Note: the PDK is modified. The flow below ran on IHP SG13G2 with a modified .lib file, in which the cells' delays, pin capacitances and power were randomly rescaled. The results are therefore not those of the original IHP SG13G2. The other PDK files (.lef, .gds, wire RC) are unchanged.

--- config.mk ---
export PLATFORM = ihp-sg13g2
export DESIGN_NAME = br_redirect_ctrl
export DESIGN_NICKNAME = d
export VERILOG_FILES = /design/src/rtl/br_redirect_ctrl.sv
export SDC_FILE = /design/constraint.sdc
export NUM_CORES = 1
export LEC_CHECK = 0
export ABC_AREA = 0
export BUFFER_PORTS_ARGS = -buffer_cell sg13g2_buf_2
export CELL_PAD_IN_SITES_DETAIL_PLACEMENT = 0
export CELL_PAD_IN_SITES_GLOBAL_PLACEMENT = 2
export CORE_ASPECT_RATIO = 2
export CORE_MARGIN = 20
export CORE_UTILIZATION = 34
export CTS_CLUSTER_DIAMETER = 50
export DETAILED_ROUTE_END_ITERATION = 12
export LIB_FILES = /design/modified/sg13g2_stdcell_typ_1p20V_25C.lib
export PLACE_DENSITY_LB_ADDON = 0.1
export SYNTH_ARGS = -nofsm -noshare
export SYNTH_HDL_FRONTEND = slang
export SYNTH_SLANG_ARGS = --single-unit
--- constraint.sdc ---
create_clock -name clk -period 2.75 [get_ports clk]
set_input_delay 0.55 -clock clk [delete_from_list [all_inputs] [get_ports clk]]
set_output_delay 0.55 -clock clk [all_outputs]
set_load 0.01 [all_outputs]
--- src/rtl/br_redirect_ctrl.sv ---
// Branch redirect sequencer: registers PC redirect requests from EX,
// squashes wrong-path stages, freezes fetch on halt, counts branches.
module br_redirect_ctrl #(
  parameter int ADDR_W = 64,
  parameter int CNT_W  = 32
) (
  input  logic              clk,
  input  logic              rst_n,
  input  logic              ex_valid,
  input  logic              ex_is_br,
  input  logic [1:0]        PCSrc,
  input  logic              stall,
  input  logic [ADDR_W-1:0] br_target,
  input  logic [ADDR_W-1:0] alu_target,
  input  logic              pc_ready,
  input  logic              resume,
  input  logic              cnt_clr,
  output logic              redirect_valid,
  output logic [ADDR_W-1:0] redirect_pc,
  output logic              flush_ifid,
  output logic              flush_idex,
  output logic              pc_hold,
  output logic [CNT_W-1:0]  br_cnt,
  output logic [CNT_W-1:0]  taken_cnt
);

  typedef enum logic [1:0] {
    RUN   = 2'd0,
    REDIR = 2'd1,
    HALT  = 2'd2
  } state_t;

  state_t state;

  logic acc;
  logic sel_rel;
  logic sel_reg;
  logic sel_halt;
  logic taken;

  assign acc      = ex_valid & ~stall & (state == RUN);
  assign sel_rel  = acc & (PCSrc == 2'b01);
  assign sel_reg  = acc & (PCSrc == 2'b10);
  assign sel_halt = acc & (PCSrc == 2'b11);
  assign taken    = sel_rel | sel_reg;

  always_ff @(posedge clk or negedge rst_n) begin
    if (!rst_n) begin
      state          <= RUN;
      redirect_valid <= 1'b0;
      redirect_pc    <= '0;
      flush_ifid     <= 1'b0;
      flush_idex     <= 1'b0;
      pc_hold        <= 1'b0;
    end else begin
      unique case (state)
        RUN: begin
          unique case (1'b1)
            sel_rel: begin
              state          <= REDIR;
              redirect_pc    <= br_target;
              redirect_valid <= 1'b1;
              flush_ifid     <= 1'b1;
              flush_idex     <= 1'b1;
            end
            sel_reg: begin
              state          <= REDIR;
              redirect_pc    <= alu_target;
              redirect_valid <= 1'b1;
              flush_ifid     <= 1'b1;
              flush_idex     <= 1'b1;
            end
            sel_halt: begin
              state      <= HALT;
              pc_hold    <= 1'b1;
              flush_ifid <= 1'b1;
            end
            default: begin
              state          <= RUN;
              redirect_valid <= 1'b0;
              flush_ifid     <= 1'b0;
              flush_idex     <= 1'b0;
              pc_hold        <= 1'b0;
            end
          endcase
        end
        REDIR: begin
          if (pc_ready) begin
            state          <= RUN;
            redirect_valid <= 1'b0;
            flush_ifid     <= 1'b0;
            flush_idex     <= 1'b0;
          end
        end
        HALT: begin
          if (resume) begin
            state      <= RUN;
            pc_hold    <= 1'b0;
            flush_ifid <= 1'b0;
          end
        end
        default: begin
          state          <= RUN;
          redirect_valid <= 1'b0;
          flush_ifid     <= 1'b0;
          flush_idex     <= 1'b0;
          pc_hold        <= 1'b0;
        end
      endcase
    end
  end

  // Saturating counters; clear wins over a same-cycle increment.
  always_ff @(posedge clk or negedge rst_n) begin
    if (!rst_n) begin
      br_cnt    <= '0;
      taken_cnt <= '0;
    end else if (cnt_clr) begin
      br_cnt    <= '0;
      taken_cnt <= '0;
    end else begin
      if (acc && ex_is_br && (br_cnt != '1))
        br_cnt <= br_cnt + 1'b1;
      if (taken && (taken_cnt != '1))
        taken_cnt <= taken_cnt + 1'b1;
    end
  end

endmodule

--- ihp-sg13g2_excerpts/config.mk ---
# Excerpt of ihp-sg13g2/config.mk
# A value set with ?= is a default, which the design's own settings replace.
export DONT_USE_CELLS += \
sg13g2_lgcp_1 \
sg13g2_sighold \
sg13g2_slgcp_1 \
sg13g2_dfrbp_2
export CORE_MARGIN ?= 17.5
export PLACE_DENSITY ?= 0.65
export MIN_ROUTING_LAYER    ?= Metal2
export MAX_ROUTING_LAYER    ?= Metal5
--- ihp-sg13g2_excerpts/tech.lef ---
# Excerpt of ihp-sg13g2/lef/sg13g2_tech.lef
LAYER Metal1
  TYPE ROUTING ;
  DIRECTION HORIZONTAL ;
  PITCH 0.42 ;
  WIDTH 0.16 ;
END Metal1
LAYER Metal2
  TYPE ROUTING ;
  DIRECTION VERTICAL ;
  PITCH 0.48 ;
  WIDTH 0.20 ;
END Metal2
LAYER Metal3
  TYPE ROUTING ;
  DIRECTION HORIZONTAL ;
  PITCH 0.42 ;
  WIDTH 0.20 ;
END Metal3
LAYER Metal4
  TYPE ROUTING ;
  DIRECTION VERTICAL ;
  PITCH 0.48 ;
  WIDTH 0.20 ;
END Metal4
LAYER Metal5
  TYPE ROUTING ;
  DIRECTION HORIZONTAL ;
  PITCH 0.42 ;
  WIDTH 0.20 ;
END Metal5
# Excerpt of ihp-sg13g2/lef/sg13g2_stdcell.lef
SITE CoreSite
  CLASS CORE ;
  SIZE 0.48 BY 3.78 ;
END CoreSite
--- ihp-sg13g2_excerpts/setRC.tcl ---
# Excerpt of ihp-sg13g2/setRC.tcl
# kohm/um and pF/um, for estimates until the routed wires are extracted.
set_layer_rc -layer Metal2 -resistance 2.53519E-03 -capacitance 1.69121E-04
set_layer_rc -layer Metal3 -resistance 1.54329E-03 -capacitance 1.82832E-04
set_layer_rc -layer Metal4 -resistance 6.31424E-04 -capacitance 1.66454E-04
set_layer_rc -layer Metal5 -resistance 6.84051E-04 -capacitance 8.57431E-05
set_wire_rc -signal -resistance 2.07259E-03 -capacitance 1.73072E-04
set_wire_rc -clock -resistance 2.48603E-03 -capacitance 1.44812E-04
--- ihp-sg13g2_excerpts/modified/cells.lib ---
/* Modified .lib (not the original IHP SG13G2 values) */
/* Excerpt of the modified library that the flow read. It holds, for a selection of cell families,
   the type with the most total area after synthesis (run 1). It also covers part of the worst setup
   path after synthesis (run 1). Some of that path's arcs have their delay table, with only the
   index points near the path's slews and loads. Where several tables fit an arc's edges, the
   slowest sets its delay; tables that set no delay on this path are left out. Further tables are
   examples, with their first few index points only. Everything else is left out. */
/* /design/modified/sg13g2_stdcell_typ_1p20V_25C.lib (modified) */
library (sg13g2_stdcell_typ_1p20V_25C) {
  delay_model : table_lookup;
  capacitive_load_unit (1,pf);
  leakage_power_unit : "1pW";
  time_unit : "1ns";
  voltage_unit : "1V";
  input_threshold_pct_fall : 50;
  input_threshold_pct_rise : 50;
  nom_voltage : 1.2;
  output_threshold_pct_fall : 50;
  output_threshold_pct_rise : 50;
  slew_lower_threshold_pct_fall : 20;
  slew_lower_threshold_pct_rise : 20;
  slew_upper_threshold_pct_fall : 80;
  slew_upper_threshold_pct_rise : 80;
  power_lut_template (POWER_7x7ds1) {
    variable_1 : input_transition_time;
    variable_2 : total_output_net_capacitance;
  }
  lu_table_template (TIMING_DELAY_7x7ds1) {
    variable_1 : input_net_transition;
    variable_2 : total_output_net_capacitance;
  }
  power_lut_template (passive_POWER_7x1ds1) {
    variable_1 : input_transition_time;
  }
  cell (sg13g2_a21oi_1) {
    area : 9.072;
    cell_leakage_power : 59.528;
    pin (Y) {
      direction : "output";
      function : "!((A1*A2)+B1)";
      max_capacitance : 0.3;
      timing () {
        related_pin : "A1";
        timing_sense : negative_unate;
        timing_type : combinational;
        cell_rise (TIMING_DELAY_7x7ds1) {
          index_1 ("0.0186, 0.0966");
          index_2 ("0.001, 0.0234");
          values ( \
            "0.07834, 0.298434", \
            "0.121322, 0.352641" \
          );
        }
      }
    }
    pin (A1) {
      direction : "input";
      capacitance : 0.00289336;
    }
    pin (A2) {
      direction : "input";
      capacitance : 0.00292751;
    }
    pin (B1) {
      direction : "input";
      capacitance : 0.00276316;
    }
  }
  cell (sg13g2_and4_1) {
    area : 14.5152;
    cell_leakage_power : 80.5118;
    pin (X) {
      direction : "output";
      function : "(A*B*C*D)";
      max_capacitance : 0.3;
      timing () {
        related_pin : "A";
        timing_sense : positive_unate;
        timing_type : combinational;
        cell_rise (TIMING_DELAY_7x7ds1) {
          index_1 ("0.0186, 0.0966");
          index_2 ("0.001, 0.0234");
          values ( \
            "0.138815, 0.239913", \
            "0.175509, 0.277444" \
          );
        }
      }
    }
    pin (A) {
      direction : "input";
      capacitance : 0.00227498;
    }
    pin (B) {
      direction : "input";
      capacitance : 0.00239596;
    }
    pin (C) {
      direction : "input";
      capacitance : 0.00239154;
    }
    pin (D) {
      direction : "input";
      capacitance : 0.00239918;
    }
  }
  cell (sg13g2_buf_1) {
    area : 7.2576;
    cell_leakage_power : 60.6744;
    pin (X) {
      direction : "output";
      function : "A";
      max_capacitance : 0.3;
      timing () {
        related_pin : "A";
        timing_sense : positive_unate;
        timing_type : combinational;
        cell_fall (TIMING_DELAY_7x7ds1) {
          index_1 ("0.0186, 0.0966, 0.174");
          index_2 ("0.0234, 0.039");
          values ( \
            "0.132706, 0.175612", \
            "0.174827, 0.217815", \
            "0.201061, 0.244182" \
          );
        }
      }
    }
    pin (A) {
      direction : "input";
      capacitance : 0.00224076;
    }
  }
  cell (sg13g2_dfrbpq_1) {
    area : 48.9888;
    cell_leakage_power : 403.308;
    pin (Q) {
      direction : "output";
      function : "IQ";
      max_capacitance : 0.3;
      timing () {
        related_pin : "CLK";
        timing_sense : non_unate;
        timing_type : rising_edge;
        cell_rise (TIMING_DELAY_7x7ds1) {
          index_1 ("0.0186, 0.0966, 0.174");
          index_2 ("0.001, 0.0234, 0.039");
          values ( \
            "0.178196, 0.252574, 0.301954", \
            "0.221027, 0.29606, 0.345573", \
            "0.250289, 0.325185, 0.374685" \
          );
        }
      }
    }
    pin (CLK) {
      direction : "input";
      capacitance : 0.00376676;
      internal_power () {
        rise_power (passive_POWER_7x1ds1) {
          index_1 ("0.0186, 0.0966, 0.174");
          values ( \
            "0.0102735, 0.00991427, 0.00993882" \
          );
        }
      }
    }
    pin (D) {
      direction : "input";
      capacitance : 0.00193068;
    }
    pin (RESET_B) {
      direction : "input";
      capacitance : 0.00691786;
    }
    ff (IQ,IQN) {
      clear : "RESET_B'";
      clocked_on : "CLK";
      next_state : "D";
    }
  }
  cell (sg13g2_inv_1) {
    area : 5.4432;
    cell_leakage_power : 38.432;
    pin (Y) {
      direction : "output";
      function : "!(A)";
      max_capacitance : 0.3;
      timing () {
        related_pin : "A";
        timing_sense : negative_unate;
        timing_type : combinational;
        cell_rise (TIMING_DELAY_7x7ds1) {
          index_1 ("0.0186, 0.0966");
          index_2 ("0.001, 0.0234");
          values ( \
            "0.024472, 0.101027", \
            "0.0474017, 0.151581" \
          );
        }
      }
    }
    pin (A) {
      direction : "input";
      capacitance : 0.00358431;
    }
  }
  cell (sg13g2_mux2_1) {
    area : 18.144;
    cell_leakage_power : 268.51;
    pin (X) {
      direction : "output";
      function : "(!S*A0)+(S*A1)";
      max_capacitance : 0.3;
      timing () {
        related_pin : "S";
        timing_sense : negative_unate;
        timing_type : combinational;
        when : "(A0 * !A1)";
        cell_fall (TIMING_DELAY_7x7ds1) {
          index_1 ("0.0966, 0.174");
          index_2 ("0.001, 0.0234, 0.039");
          values ( \
            "0.326785, 0.452194, 0.521067", \
            "0.367205, 0.492391, 0.561547" \
          );
        }
      }
      internal_power () {
        related_pin : "S";
        rise_power (POWER_7x7ds1) {
          index_1 ("0.0186, 0.0966");
          index_2 ("0.001, 0.0234");
          values ( \
            "0.00717065, 0.00747132", \
            "0.00709849, 0.00738392" \
          );
        }
      }
    }
    pin (A0) {
      direction : "input";
      capacitance : 0.0035313;
    }
    pin (A1) {
      direction : "input";
      capacitance : 0.00366345;
    }
    pin (S) {
      direction : "input";
      capacitance : 0.00641389;
    }
  }
  cell (sg13g2_nand3_1) {
    area : 9.072;
    pin (Y) {
      direction : "output";
      function : "!(A*B*C)";
      max_capacitance : 0.3;
      timing () {
        related_pin : "C";
        timing_sense : negative_unate;
        timing_type : combinational;
        cell_fall (TIMING_DELAY_7x7ds1) {
          index_1 ("0.174, 0.3294");
          index_2 ("0.001, 0.0234");
          values ( \
            "0.195782, 0.490359", \
            "0.241568, 0.579041" \
          );
        }
      }
    }
    pin (A) {
      direction : "input";
      capacitance : 0.0037149;
    }
    pin (B) {
      direction : "input";
      capacitance : 0.00388224;
    }
    pin (C) {
      direction : "input";
      capacitance : 0.00384313;
    }
  }
  cell (sg13g2_nand4_1) {
    area : 10.8864;
    cell_leakage_power : 69.5946;
    pin (Y) {
      direction : "output";
      function : "!(A*B*C*D)";
      max_capacitance : 0.3;
    }
    pin (A) {
      direction : "input";
      capacitance : 0.00370363;
    }
    pin (B) {
      direction : "input";
      capacitance : 0.00388334;
    }
    pin (C) {
      direction : "input";
      capacitance : 0.0039075;
    }
    pin (D) {
      direction : "input";
      capacitance : 0.00386915;
    }
  }
  cell (sg13g2_nor2_1) {
    area : 7.2576;
    cell_leakage_power : 58.0465;
    pin (Y) {
      direction : "output";
      function : "!(A+B)";
      max_capacitance : 0.3;
      internal_power () {
        related_pin : "B";
        rise_power (POWER_7x7ds1) {
          index_1 ("0.0186, 0.0966, 0.174");
          index_2 ("0.001, 0.0234");
          values ( \
            "0.00109499, 0.00129979", \
            "0.00105409, 0.00117563", \
            "0.00112963, 0.00116478" \
          );
        }
      }
    }
    pin (A) {
      direction : "input";
      capacitance : 0.00291905;
    }
    pin (B) {
      direction : "input";
      capacitance : 0.0028023;
    }
  }
  cell (sg13g2_nor2b_1) {
    area : 9.072;
    pin (Y) {
      direction : "output";
      function : "!(A+!B_N)";
      max_capacitance : 0.3;
      timing () {
        related_pin : "B_N";
        timing_sense : positive_unate;
        timing_type : combinational;
        cell_rise (TIMING_DELAY_7x7ds1) {
          index_1 ("0.0186, 0.0966");
          index_2 ("0.001, 0.0234");
          values ( \
            "0.0819553, 0.231647", \
            "0.120189, 0.270163" \
          );
        }
      }
    }
    pin (A) {
      direction : "input";
      capacitance : 0.00280654;
    }
    pin (B_N) {
      direction : "input";
      capacitance : 0.00217529;
    }
  }
  cell (sg13g2_o21ai_1) {
    area : 9.072;
    cell_leakage_power : 72.1848;
    pin (Y) {
      direction : "output";
      function : "!((A1+A2)*B1)";
      max_capacitance : 0.3;
      timing () {
        related_pin : "A1";
        timing_sense : negative_unate;
        timing_type : combinational;
        cell_rise (TIMING_DELAY_7x7ds1) {
          index_1 ("0.0186, 0.0966, 0.174");
          index_2 ("0.001, 0.0234");
          values ( \
            "0.0802098, 0.268352", \
            "0.114418, 0.307238", \
            "0.136661, 0.340518" \
          );
        }
      }
    }
    pin (A1) {
      direction : "input";
      capacitance : 0.00377614;
    }
    pin (A2) {
      direction : "input";
      capacitance : 0.00374147;
    }
    pin (B1) {
      direction : "input";
      capacitance : 0.00359479;
    }
  }
  cell (sg13g2_or3_1) {
    area : 12.7008;
    cell_leakage_power : 106.073;
    pin (X) {
      direction : "output";
      function : "(A+B+C)";
      max_capacitance : 0.3;
      timing () {
        related_pin : "A";
        timing_sense : positive_unate;
        timing_type : combinational;
        cell_fall (TIMING_DELAY_7x7ds1) {
          index_1 ("0.0186, 0.0966, 0.174");
          index_2 ("0.001, 0.0234, 0.039");
          values ( \
            "0.22737, 0.355524, 0.420287", \
            "0.273554, 0.401973, 0.467346", \
            "0.305794, 0.436236, 0.501676" \
          );
        }
      }
    }
    pin (A) {
      direction : "input";
      capacitance : 0.00277583;
    }
    pin (B) {
      direction : "input";
      capacitance : 0.00270456;
    }
    pin (C) {
      direction : "input";
      capacitance : 0.0025713;
    }
  }
  cell (sg13g2_xnor2_1) {
    area : 14.5152;
    cell_leakage_power : 140.232;
    pin (Y) {
      direction : "output";
      function : "!(A^B)";
      max_capacitance : 0.3;
      timing () {
        related_pin : "A";
        timing_sense : non_unate;
        timing_type : combinational;
        cell_rise (TIMING_DELAY_7x7ds1) {
          index_1 ("0.0186, 0.0966, 0.174");
          index_2 ("0.001, 0.0234, 0.039");
          values ( \
            "0.0582038, 0.199464, 0.295691", \
            "0.0876734, 0.233884, 0.330501", \
            "0.105981, 0.263613, 0.361064" \
          );
        }
      }
    }
    pin (A) {
      direction : "input";
      capacitance : 0.00550935;
    }
    pin (B) {
      direction : "input";
      capacitance : 0.00498654;
    }
  }
}
# results with the modified .lib
Word-level counts from Yosys, hierarchy flattened
Cells that the tools add are included.

Logic and storage cells: 59. Output and inout port bits: 132. Flip-flop bits (word level): 133. Input port bits: 138.

Eq/ne operators: 11. Muxes and demuxes: 17. Add/subtract/negate cells: 2. Reduce and logical (&&, ||, !) cells: 13. Bitwise gates (word level): 9.

Operator list (number): 2-to-1 mux 32 bit (4); case mux 64 bit (2 select lines) (1); adder 32 x 1 -> 32 bit (second input constant) (2); inequality test 32 bit (second input constant) (2); case mux 1 bit (3 select lines) (3); inequality test 2 bit (second input constant) (4); equality test 2 bit (second input constant) (3); case mux 2 bit (3 select lines) (1); AND reduction 3 bit (2); nonzero test 2 bit (3); AND 1 bit (5); equality test 2 x 1 -> 1 bit (second input constant) (2); 2-to-1 mux 2 bit (2); case mux 1 bit (2 select lines) (2); case mux 2 bit (2 select lines) (1); AND reduction 2 bit (2); logical AND 1 bit (3); 2-to-1 mux 1 bit (3); NOT 1 bit (3); OR reduction 3 bit (1); logical NOT 2 bit (1); OR reduction 2 bit (1); bitwise OR 1 bit (1).

Logic depth before layout (Yosys ltp)
Gate-level depths: netlist (run 1).

Depth in word-level cells: 8. Depth in mapped cells: 9. Depth with buffers taken out: 5.

Least setup slack after synthesis (run 1)
OpenSTA, ideal clock, no wires.

Path type: input to register. Start: in ex_valid. End: reg br_cnt[21]. Data arrival time: 2.241 ns. Setup time: 0.152 ns. Required time: 2.598 ns. Stages: 8. Slack: 0.358 ns. Path buffers: 3. Path through: nor2b_1 nand3_1 buf_1 or3_1 buf_4 buf_4 nor3_1 mux2_1.

Cells in the longest elaborated chain, start to end: 5.

Ends and longest elaborated chain: start: declaration (line 9) `input logic ex_valid,`; AND 1 bit (2 in series) (line 41) `assign acc = ex_valid & ~stall & (state == RUN);`; logical AND 1 bit (2 in series) (line 122) `if (acc && ex_is_br && (br_cnt != '1))`; nonzero test 2 bit (no source line); end signal: assignment (line 123) `br_cnt <= br_cnt + 1'b1;`; end: declaration (line 23) `output logic [CNT_W-1:0] br_cnt,`.

Every way passes these cells. A chain may end at the register's enable or synchronous reset.

Final worst setup path (run 1)
Start: reg br_cnt[0]. End: reg br_cnt[28].

Cells in the longest elaborated chain, start to end: 3. Elaborated cells between the ends (all ways): 6. Those cells by class: 1 x add/sub; 1 x eq/ne; 2 x mux; 2 x reduce/logical.

Ends and longest elaborated chain (line): adder 32 x 1 -> 32 bit or inequality test 32 bit (tied branches) (123, 122); 2-to-1 mux 32 bit or logical AND 1 bit (tied branches) (122); 2-to-1 mux 32 bit or nonzero test 2 bit (tied branches).

Several ways; a longest one is shown, not always the timed one. The select of a mux whose other input is x is not followed.

The excerpt's cells in the synthesized netlist (run 1)
Cells by type: dfrbpq_1 (number 133, area of all instances 6515.5 um^2); mux2_1 (number 158, area of all instances 2866.8 um^2); nor2_1 (number 51, area of all instances 370.1 um^2); a21oi_1 (number 34, area of all instances 308.4 um^2); buf_1 (number 40, area of all instances 290.3 um^2); o21ai_1 (number 29, area of all instances 263.1 um^2); nor2b_1 (number 27, area of all instances 244.9 um^2); and4_1 (number 12, area of all instances 174.2 um^2); nand4_1 (number 16, area of all instances 174.2 um^2); or3_1 (number 13, area of all instances 165.1 um^2); nand3_1 (number 17, area of all instances 154.2 um^2); inv_1 (number 27, area of all instances 147.0 um^2); xnor2_1 (number 1, area of all instances 14.5 um^2); other types (16) (number 97, area of all instances 961.6 um^2); all cells (number 655, area of all instances 12650.0 um^2).

Slew, load and delay along the worst setup path after synthesis (run 1)
OpenSTA, ideal clock, no wires.

Path type: input to register. Arrival at the input port: 0.5500 ns.

Arc by arc: nor2b_1 (pins B_N->Y, edges rise->rise, slew at the input 0.0000 ns, load 0.0225 pF, arc delay 0.2164 ns, arrival at the output 0.7664 ns); nand3_1 (pins C->Y, edges rise->fall, slew at the input 0.2283 ns, load 0.0022 pF, arc delay 0.2285 ns, arrival at the output 0.9949 ns); buf_1 (pins A->X, edges fall->fall, slew at the input 0.1382 ns, load 0.0261 pF, arc delay 0.1963 ns, arrival at the output 1.1912 ns); or3_1 (pins A->X, edges fall->fall, slew at the input 0.1094 ns, load 0.0035 pF, arc delay 0.2933 ns, arrival at the output 1.4846 ns); buf_4 (pins A->X, edges fall->fall, slew at the input 0.0711 ns, load 0.0174 pF, arc delay 0.1220 ns, arrival at the output 1.6065 ns); buf_4 (pins A->X, edges fall->fall, slew at the input 0.0369 ns, load 0.0325 pF, arc delay 0.1146 ns, arrival at the output 1.7211 ns); nor3_1 (pins A->Y, edges fall->rise, slew at the input 0.0489 ns, load 0.0065 pF, arc delay 0.1544 ns, arrival at the output 1.8755 ns); mux2_1 (pins S->X, edges rise->fall, slew at the input 0.1601 ns, load 0.0019 pF, arc delay 0.3652 ns, arrival at the output 2.2408 ns).

Data arrival time: 2.2408 ns. Required time: 2.5983 ns. Slack: 0.3575 ns.

# results with the modified .lib
==> results of run 1 <==
## layout by cell type, fill, tap and decap left out
master    instances
nor4_2            2
nand2b_1          2
a21oi_1          34
xnor2_1           1
nand2_1          23
o21ai_1          29
and2_1            6
nor2_1           51
nor2_2            1
and4_1           12
buf_8            34
buf_2           280
nor4_1           10
nor3_2            1
or4_1             3
nand3_1          17
a221oi_1          1
or2_1             4
nand4_1          16
and3_1            4
nor2b_1          27
or3_1            13
nor3_1           31
buf_4             8
and3_2            1
buf_1            76
inv_1            27
buf_16           16
dfrbpq_1        133
nand3b_1          4
mux2_1          158
## state kept, by name (all words and copies together), names as in the netlist
register     flops
br_cnt          32
flush_idex       1
flush_ifid       1
pc_hold          1
redirect_pc     64
state            2
taken_cnt       32
## layout make-up
cell class              instances  area, um^2
flip-flops and latches        133        6520
multi-input cells             451        5640
repair buffers                360        3160
clock buffers                  54        1580
fillers                      2155       19400
inverters                      27         147
## final timing paths
check | cells after the start | slack [ns] | endpoint
max in group asynchronous | 4 | 1.37 | redirect_pc[21]
min in group asynchronous | 1 | 0.41 | br_cnt[1]
max reg2reg | 7 | 0.33 | br_cnt[28]
min | 2 | 0.37 | taken_cnt[8]
max | 7 | 0.33 | br_cnt[28]
min reg2reg | 2 | 0.37 | taken_cnt[8]
## Yosys cell counts
master / instances / area (um^2)
buf_4: 3 / 43.5
dfrbpq_1: 133 / 6520
a21oi_1: 34 / 308
nand3_1: 17 / 154
nor2b_1: 27 / 245
a221oi_1: 1 / 14.5
nor4_2: 2 / 43.5
nor3_2: 1 / 16.3
nand3b_1: 4 / 50.8
nand4_1: 16 / 174
and3_1: 4 / 50.8
and3_2: 1 / 12.7
nor3_1: 31 / 281
and2_1: 6 / 54.4
buf_2: 1 / 9.07
or4_1: 3 / 43.5
nor2_1: 51 / 370
nor4_1: 10 / 109
nor2_2: 1 / 10.9
xnor2_1: 1 / 14.5
buf_1: 40 / 290
or3_1: 13 / 165
inv_1: 27 / 147
nand2_1: 23 / 167
o21ai_1: 29 / 263
nand2b_1: 2 / 18.1
and4_1: 12 / 174
mux2_1: 158 / 2870
or2_1: 4 / 36.3
## where the power goes
part | total (mW) | internal, mW | switching [mW]
sequential | 2.91 | 2.80 | 0.110
combinational | 0.706 | 0.356 | 0.351
clock | 2.51 | 1.71 | 0.801
total | 6.13 | 4.86 | 1.26
## metrics by stage
| stage | hold WS, ns | util |
|---|---|---|
| after global routing | 0.364 | 0.467 |
| after global placement | 0.350 | 0.424 |
| after CTS | 0.356 | 0.467 |
| after detailed placement | 0.363 | 0.424 |
| after floorplan | 0.358 | - |
| final | 0.371 | 0.467 |
## per-layer routing
| layer | vias to the layer above | wire length, um | global-route usage |
|---|---|---|---|
| Metal5 | - | 0 | 0 |
| Metal4 | 0 | 392 | 0.00138 |
| Metal3 | 67 | 16100 | 0.132 |
| Metal2 | 2850 | 17600 | 0.202 |
| Metal1 | 3176 | - | - |
## cell families after synthesis
logic type,after synthesis,share of synthesized area
AOI/OAI and AO/OA,64,0.0463
xor gates and xnor gates,1,0.00115
buffers and inverters,71,0.0387
DFF,133,0.515
muxes,158,0.227
and+or+nand+nor,228,0.172
## worst max-delay path, delay by kind of cell (launching register included)
| family | cells | cell delay [ns] |
|---|---|---|
| compound gates | 1 | 0.15 |
| simple gates | 4 | 1.47 |
| buf+inv | 2 | 0.35 |
| flops | 1 | 0.28 |
==> results.py, run 1 <==
metrics = {
    "timing": {
        "worst_clock_skew_ns": 0.0106,
        "final.min_clock_period_ns": 2.42,
        "setup_slack_ns": 0.330,
        "timing_max_transition_violations_final": 0,
        "timing.slew.headroom": 0.827,
        "count_of_final_hold_check_violations": 0,
        "setup-violations-final": 0,
        "worst_pin_slew_ns": 0.434,
        "drv_fanout": 1,
        "rsz0062_at_grt": "false",
        "layout_worst_path_cycle_share": 0.880,
        "fmax_mhz": 413,
        "finalSetupTns_ns": 0,
    },
    "logic_synthesis": {
        "synth.net_count": 793,
        "synthesis.area_per_instance_um2": 19.3,
        "yosysUniqueCellTypes": 29,
        "yosys_warnings": 1,
        "synth_cells": 655,
        "synth_seq_cells": 133,
        "synth.yosys.seq_area_share": 0.515,
        "syn-cell-area_um2": 12600,
    },
    "detailed_routing": {
        "firstDrtPassIters": 4,
        "final_wirelength_um": 34100,
        "postRouteAntennaNets": 0,
        "drt_iter0_drc": 339,
        "drc_errors": 0,
        "routedWlPerCell_um": 33.2,
        "routed-via-count": 6093,
        "drt-vias-per-instance": 5.94,
    },
    "place": {
        "dp_cells": 971,
        "routabilityCongestion": 0.624,
        "pre_cts_ws_ns": -0.0832,
        "hpwlAfterDp_um": 27900,
        "port_buffers": 269,
        "detailed_place.area_um2": 15500,
    },
    "floorplan": {
        "floorplan.die.height_um": 313,
        "placementRows": 71,
        "dieWidth_um": 176,
        "taps": 0,
        "core_area_um2": 36500,
        "boundaryPins": 270,
        "initial_core_util": 0.347,
        "floorplan.die_area_um2": 55200,
    },
    "cells_and_area": {
        "area.growth.synth_to_final_pct": 34.7,
        "final_instance_count_excl_fillers": 1025,
        "drive_above_1_share": 0.335,
        "diodes": 0,
        "finalInstanceArea_um2": 17000,
        "final_net_count": 1160,
    },
    "worst_setup_path": {
        "timing.critical_path.cells": "and4_1 -> nand3_1 -> or3_1 -> buf_2 -> buf_1 -> or3_1 -> a21oi_1",
        "critical_path_class": "reg2reg",
        "startpoint": "br_cnt[0]",
        "critical_path.max_stage_delay_ns": 0.54,
        "cp_slowest_cell": "or3_1",
        "cp_data_required_time_ns": 3.06,
        "critical_path_launch_point_type": "flop",
        "timing.critical_path.fanout_max": 7,
        "worst_r2r_startpoint": "br_cnt[0]",
        "timing.critical_path.arrival_ns": 2.73,
        "library_cell_appearing_most_often_on_the_critical_path": "or3_1",
        "endpoint_kind": "flop",
    },
    "global_routing": {
        "antenna_violations_before_repair": 0,
        "maximum_number_of_pins_on_one_net_before_global_route_repair": 17,
        "grt_pass1_vias": 6566,
        "wire_length_of_the_first_global_routing_pass_um": 49700,
        "grtUsageTotal": 0.0818,
        "grt-ovfl-total": 0,
    },
    "clock_network": {
        "worst_skew_pair.late_latency_ns": 0.47,
        "root_buffer_master": "buf_8",
        "tritoncts": "done",
        "ctsHtreeMaxLevel": 5,
        "cts.repair.resized": 0,
        "postCtsHoldBufs": 0,
        "cts_max_path_buffers": 3,
        "post-cts-setup-buffers": 0,
        "numClockSinks": 133,
        "worst_setup_hold_path_clk_slew_ns": 0.04,
        "numCtsBuffers": 49,
    },
    "outcome": {
        "status": "finished with violations",
        "violations": "fanout limit",
    },
    "flow_run": {
        "maxCapViolCount": 0,
    },
    "worst_hold_path": {
        "hold_path_startpoint": "taken_cnt[8]",
        "min_path_type": "reg2reg",
    },
    "pwr": {
        "vdd_ir_drop_max_v": 0.00515,
        "power.static_leakage_nw": 771,
        "p_per_area_nw_per_um2": 360,
        "finalPower_mw": 6.13,
    },
}
Power figures use the tool's default switching activity.
==> run 2, diff against run 1 <==
--- a/config.mk
+++ b/config.mk
@@ -15,7 +15,9 @@
 export CTS_CLUSTER_DIAMETER = 50
 export DETAILED_ROUTE_END_ITERATION = 12
 export LIB_FILES = /design/modified/sg13g2_stdcell_typ_1p20V_25C.lib
+export MAX_ROUTING_LAYER = Metal4
 export PLACE_DENSITY_LB_ADDON = 0.1
+export SETUP_SLACK_MARGIN = 0.3
 export SYNTH_ARGS = -nofsm -noshare
 export SYNTH_HDL_FRONTEND = slang
 export SYNTH_SLANG_ARGS = --single-unit
# results with the modified .lib
==> run 2 against run 1 <==
The run still ends with fanout limit unresolved. Clock-buffer cell count is the same. Flip-flop and latch count is the same. Maximum frequency grew 4.1%. Clock power is essentially flat. Combinational power hardly changed. Global-route usage increased by 3.1 points. Setup slack gained 0.096 ns. Power barely moved. Design area rose by 0.28%. Via count up 1.1%. Highest routed layer unchanged.
==> results.py, run 2 (same netlist as run 1, synthesis figures left out) <==
metrics = {
    "timing": {
        "count_of_final_hold_check_violations": 0,
        "setup_slack_ns": 0.426,
        "timing_max_transition_violations_final": 0,
        "drv_fanout": 1,
        "setup-violations-final": 0,
        "fmax_mhz": 430,
        "worst_clock_skew_ns": 0.0104,
        "final.min_clock_period_ns": 2.32,
        "rsz0062_at_grt": "true",
        "layout_worst_path_cycle_share": 0.845,
        "timing.slew.headroom": 0.831,
        "worst_pin_slew_ns": 0.424,
    },
    "detailed_routing": {
        "drt-vias-per-instance": 5.98,
        "final_wirelength_um": 34100,
        "drt_iter0_drc": 328,
        "metal3_wirelength_um": 16200,
        "route.layer.metal2.wl_um": 17300,
        "drc_errors": 0,
        "routed-via-count": 6160,
        "routed-wl-metal4_um": 572,
        "routedWlPerCell_um": 33.1,
        "firstDrtPassIters": 4,
        "postRouteAntennaNets": 0,
    },
    "place": {
        "hpwlAfterDp_um": 27900,
        "routabilityCongestion": 0.786,
        "port_buffers": 269,
        "pre_cts_ws_ns": -0.0832,
        "dp_cells": 971,
    },
    "worst_setup_path": {
        "critical_path.max_stage_delay_ns": 0.47,
        "endpoint_kind": "flop",
        "timing.critical_path.cells": "and4_1 -> nand3b_1 -> or3_2 -> buf_2 -> buf_1 -> or3_1 -> a21oi_1",
        "worst_r2r_startpoint": "br_cnt[13]",
        "cp_data_required_time_ns": 3.06,
        "timing.critical_path.fanout_max": 7,
        "cp_slowest_cell": "or3_2",
        "critical_path_launch_point_type": "flop",
        "critical_path_class": "reg2reg",
        "startpoint": "br_cnt[13]",
        "timing.critical_path.arrival_ns": 2.64,
    },
    "global_routing": {
        "antenna_violations_before_repair": 0,
        "grt-ovfl-total": 0,
        "maximum_number_of_pins_on_one_net_before_global_route_repair": 17,
        "grt_pass1_vias": 6611,
        "grtUsageTotal": 0.113,
        "wire_length_of_the_first_global_routing_pass_um": 49700,
    },
    "pwr": {
        "vdd_ir_drop_max_v": 0.00514,
        "p_per_area_nw_per_um2": 359,
        "power.static_leakage_nw": 770,
    },
    "floorplan": {
        "floorplan.die_area_um2": 55200,
        "placementRows": 71,
        "boundaryPins": 270,
        "initial_core_util": 0.347,
        "core_area_um2": 36500,
        "taps": 0,
        "dieWidth_um": 176,
        "floorplan.die.height_um": 313,
    },
    "cells_and_area": {
        "drive_above_1_share": 0.338,
        "largestRegisters": "redirect_pc (64), br_cnt (32), taken_cnt (32)",
        "most-common-layout-cells": "buf_2, mux2_1, dfrbpq_1",
        "final_util": 0.469,
        "final.fill_count": 2152,
        "layout.cells.most_common": "buf_2",
        "final_instance_count_excl_fillers": 1030,
        "largest_register": "redirect_pc",
        "final_net_count": 1165,
        "diodes": 0,
        "area.growth.synth_to_final_pct": 35.1,
        "max_reg_flops": 64,
    },
    "worst_hold_path": {
        "hold_path_startpoint": "taken_cnt[8]",
        "min_path_type": "reg2reg",
    },
    "clock_network": {
        "worst_setup_hold_path_clk_slew_ns": 0.04,
        "postCtsHoldBufs": 0,
        "root_buffer_master": "buf_8",
        "numCtsBuffers": 49,
        "tritoncts": "done",
        "worst_skew_pair.late_latency_ns": 0.47,
        "cts_max_path_buffers": 3,
        "ctsHtreeMaxLevel": 5,
        "numClockSinks": 133,
    },
    "outcome": {
        "status": "finished with violations",
        "violations": "fanout limit",
    },
    "flow_run": {
        "maxCapViolCount": 0,
    },
}
[run 2: cell count changes in the layout (fill, tap and decap cells not counted)]
cell / previous run / this run
nor2_1: 51 / 50
nor2_2: 1 / 2
or3_2: 0 / 1
buf_2: 280 / 283
buf_1: 76 / 78
or3_1: 13 / 12
[run 2: timing repair]
item	in CTS	in global routing
gates resized for setup	0	3
setup buffers	0	5
setup endpoints to repair	0	37
[run 2: worst max-delay path, delay by kind of cell, from the launching register on]
family | cells | cell delay [ns]
simple gates | 4 | 1.40
buf+inv | 2 | 0.33
flops | 1 | 0.28
compound gates | 1 | 0.15
[run 2: layer usage]
layer   share of wire  global-route usage
Metal2           0.51               0.202
Metal3           0.47               0.132
Metal5              0                   -
Metal4          0.017             0.00122
[run 2: stage by stage]
| step | hold slack, ns | cell area, um^2 | power, mW | setup TNS, ns |
|---|---|---|---|---|
| 2_1_floorplan | 0.358 | 12700 | 3.21 | 0 |
| 3_3_place_gp | 0.350 | 15500 | 3.65 | -0.818 |
| 3_5_place_dp | 0.363 | 15500 | 3.65 | -0.706 |
| 4_1_cts | 0.356 | 17000 | 6.18 | 0 |
| 5_1_grt | 0.361 | 17100 | 6.35 | 0 |
| 6_report | 0.371 | 17100 | 6.13 | 0 |
[run 2: area by class of cell]
cell class	instances	area, um^2	area share
Clock buffer	54	1580	0.0923
Inverter	27	147	0.00860
Sequential cell	133	6520	0.381
Timing Repair Buffer	365	3200	0.187
Multi-Input combinational cell	451	5650	0.331
[run 2: report_power, final]
group / internal (mW) / switching, mW / total [mW]
combinational: 0.356 / 0.351 / 0.707
clock: 1.71 / 0.804 / 2.51
sequential: 2.80 / 0.110 / 2.91
total: 4.87 / 1.27 / 6.13
[run 2: final timing paths]
path | end | slack (ns) | depth (start not counted)
setup / recovery | br_cnt[28] | 0.43 | 7
hold / removal | taken_cnt[8] | 0.37 | 2
max in group asynchronous | redirect_pc[20] | 1.36 | 4
hold reg to reg | taken_cnt[8] | 0.37 | 2
setup reg to reg | br_cnt[28] | 0.43 | 7
min in group asynchronous | br_cnt[1] | 0.41 | 1
==> run 3, diff against run 2 <==
--- a/config.mk
+++ b/config.mk
@@ -11,7 +11,7 @@
 export CELL_PAD_IN_SITES_GLOBAL_PLACEMENT = 2
 export CORE_ASPECT_RATIO = 2
 export CORE_MARGIN = 20
-export CORE_UTILIZATION = 34
+export CORE_UTILIZATION = 30
 export CTS_CLUSTER_DIAMETER = 50
 export DETAILED_ROUTE_END_ITERATION = 12
 export LIB_FILES = /design/modified/sg13g2_stdcell_typ_1p20V_25C.lib
==> constraint.sdc (replaced) <==
create_clock -name clk -period 2.1 [get_ports clk]
set_input_delay 0.42 -clock clk [delete_from_list [all_inputs] [get_ports clk]]
set_output_delay 0.42 -clock clk [all_outputs]
set_load 0.01 [all_outputs]
# results with the modified .lib
==> run 3 against run 2 <==
The flow still finishes with violations (fanout limit). Highest routed layer unchanged. Die area grew 11%. Critical path depth increased by 2. Maximum frequency rose by 12%. Flip-flop and latch count stayed put. Sequential share of layout area is 6.7 points lower. Non-clock buffer count is 155 higher. Combinational power rose by 47%.
==> results.py, run 3 (same netlist as run 1, synthesis figures left out) <==
metrics = {
    "outcome": {
        "status": "finished with violations",
        "violations": "fanout limit",
    },
    "worst_setup_path": {
        "cp_data_required_time_ns": 2.32,
        "timing.critical_path.fanout_max": 2,
        "critical_path_class": "reg2reg",
        "endpoint_kind": "flop",
        "r2r_slack_ns": 0.02,
        "critical_path_launch_point_type": "flop",
        "timing.critical_path.arrival_ns": 2.30,
    },
    "timing": {
        "fmax_mhz": 481,
        "drv_fanout": 1,
        "fin_hold_ws_ns": 0.367,
        "setup-violations-final": 0,
        "timing_max_transition_violations_final": 0,
        "timing.slew.headroom": 0.850,
        "final.min_clock_period_ns": 2.08,
        "rsz0062_at_grt": "true",
        "finalSetupTns_ns": 0,
        "layout_worst_path_cycle_share": 0.991,
        "worst_pin_slew_ns": 0.376,
        "worst_clock_skew_ns": 0.00730,
        "count_of_final_hold_check_violations": 0,
    },
    "clock_network": {
        "postCtsHoldBufs": 0,
        "ctsHtreeMaxLevel": 5,
        "worst_skew_pair.late_latency_ns": 0.37,
        "worst_setup_hold_path_clk_slew_ns": 0.03,
        "numClockSinks": 133,
        "root_buffer_master": "buf_16",
        "tritoncts": "done",
        "cts_max_path_buffers": 3,
        "numCtsBuffers": 49,
    },
    "pwr": {
        "vdd_ir_drop_max_v": 0.00509,
        "power.static_leakage_nw": 863,
        "p_per_area_nw_per_um2": 451,
        "finalPower_mw": 9.42,
    },
    "floorplan": {
        "boundaryPins": 270,
        "dieWidth_um": 185,
        "initial_core_util": 0.304,
        "placementRows": 76,
        "core_area_um2": 41600,
        "taps": 0,
        "floorplan.die.height_um": 330,
        "floorplan.die_area_um2": 61200,
    },
    "place": {
        "routabilityCongestion": 0.651,
        "hpwlAfterDp_um": 29500,
        "port_buffers": 269,
    },
    "global_routing": {
        "grtUsageTotal": 0.110,
        "antenna_violations_before_repair": 0,
        "grt-ovfl-total": 0,
        "wire_length_of_the_first_global_routing_pass_um": 53800,
        "maximum_number_of_pins_on_one_net_before_global_route_repair": 17,
        "grt_pass1_vias": 7016,
    },
    "cells_and_area": {
        "drive_above_1_share": 0.430,
        "diodes": 0,
        "final_net_count": 1320,
        "most-common-layout-cells": "buf_2, mux2_1, buf_1",
        "largest_register": "redirect_pc",
        "final.fill_count": 2343,
        "area.growth.synth_to_final_pct": 65.0,
        "final_util": 0.501,
        "layout.cells.most_common": "buf_2",
        "largestRegisters": "redirect_pc (64), br_cnt (32), taken_cnt (32)",
        "max_reg_flops": 64,
    },
    "detailed_routing": {
        "firstDrtPassIters": 4,
        "drt-vias-per-instance": 5.67,
        "final_wirelength_um": 37400,
        "drt_iter0_drc": 213,
        "postRouteAntennaNets": 0,
        "routed-via-count": 6722,
        "routedWlPerCell_um": 31.5,
        "drc_errors": 0,
    },
    "worst_hold_path": {
        "min_path_type": "reg2reg",
    },
    "flow_run": {
        "maxCapViolCount": 0,
    },
}
==> run 3: through the flow <==
step	setup WS, ns	cells	cell area, um^2
2_1_floorplan	-0.0500	655	13000
3_3_place_gp	-0.154	1051	16500
3_5_place_dp	-0.196	1051	16500
4_1_cts	0.0412	1162	20300
5_1_grt	-0.110	1186	20900
6_report	0.0189	1186	20900
==> run 3: path summary, 6_finish.rpt <==
check	from	to	depth (start not counted)
hold reg to reg	pc_hold	pc_hold	2
setup / recovery	br_cnt[8]	br_cnt[21]	9
setup reg to reg	br_cnt[8]	br_cnt[21]	9
min in group asynchronous	rst_n	taken_cnt[24]	1
max in group asynchronous	rst_n	redirect_pc[22]	3
hold / removal	pc_hold	pc_hold	2
==> run 3: critical path: stages, from the launching register on <==
cell      delay [ns]
dfrbpq_2        0.21
nand3_1         0.21
nand3b_1        0.29
buf_2           0.15
or3_1           0.30
buf_4           0.15
buf_1           0.09
buf_2           0.09
nor3_2          0.10
mux2_1          0.34
==> run 3: final cells by class <==
| cell class | count | area [um^2] | area share |
|---|---|---|---|
| Clock buffer | 55 | 2300 | 0.110 |
| Inverter | 27 | 147 | 0.00704 |
| Multi-Input combinational cell | 451 | 6040 | 0.289 |
| Sequential cell | 133 | 6550 | 0.314 |
| Timing Repair Buffer | 520 | 5830 | 0.279 |
==> run 3: repair_timing <==
action,in CTS,in global routing
endpoints found under the setup margin,121,128
pin swaps,38,48
hold endpoints to repair,0,0
setup buffers,56,24
gates resized for setup,113,54
==> run 3: report_power, final <==
part / total (mW) / switching (mW) / internal [mW]
combinational: 1.04 / 0.495 / 0.544
clock: 4.55 / 1.26 / 3.29
sequential: 3.82 / 0.145 / 3.68
total: 9.42 / 1.90 / 7.51
==> run 3: per-layer routing <==
layer	routed length [um]	up-vias	track usage	part of all wire
Metal5	0	-	-	0
Metal4	447	0	0.00139	0.012
Metal3	16400	80	0.120	0.44
Metal2	20500	3129	0.208	0.55
Metal1	-	3513	-	-
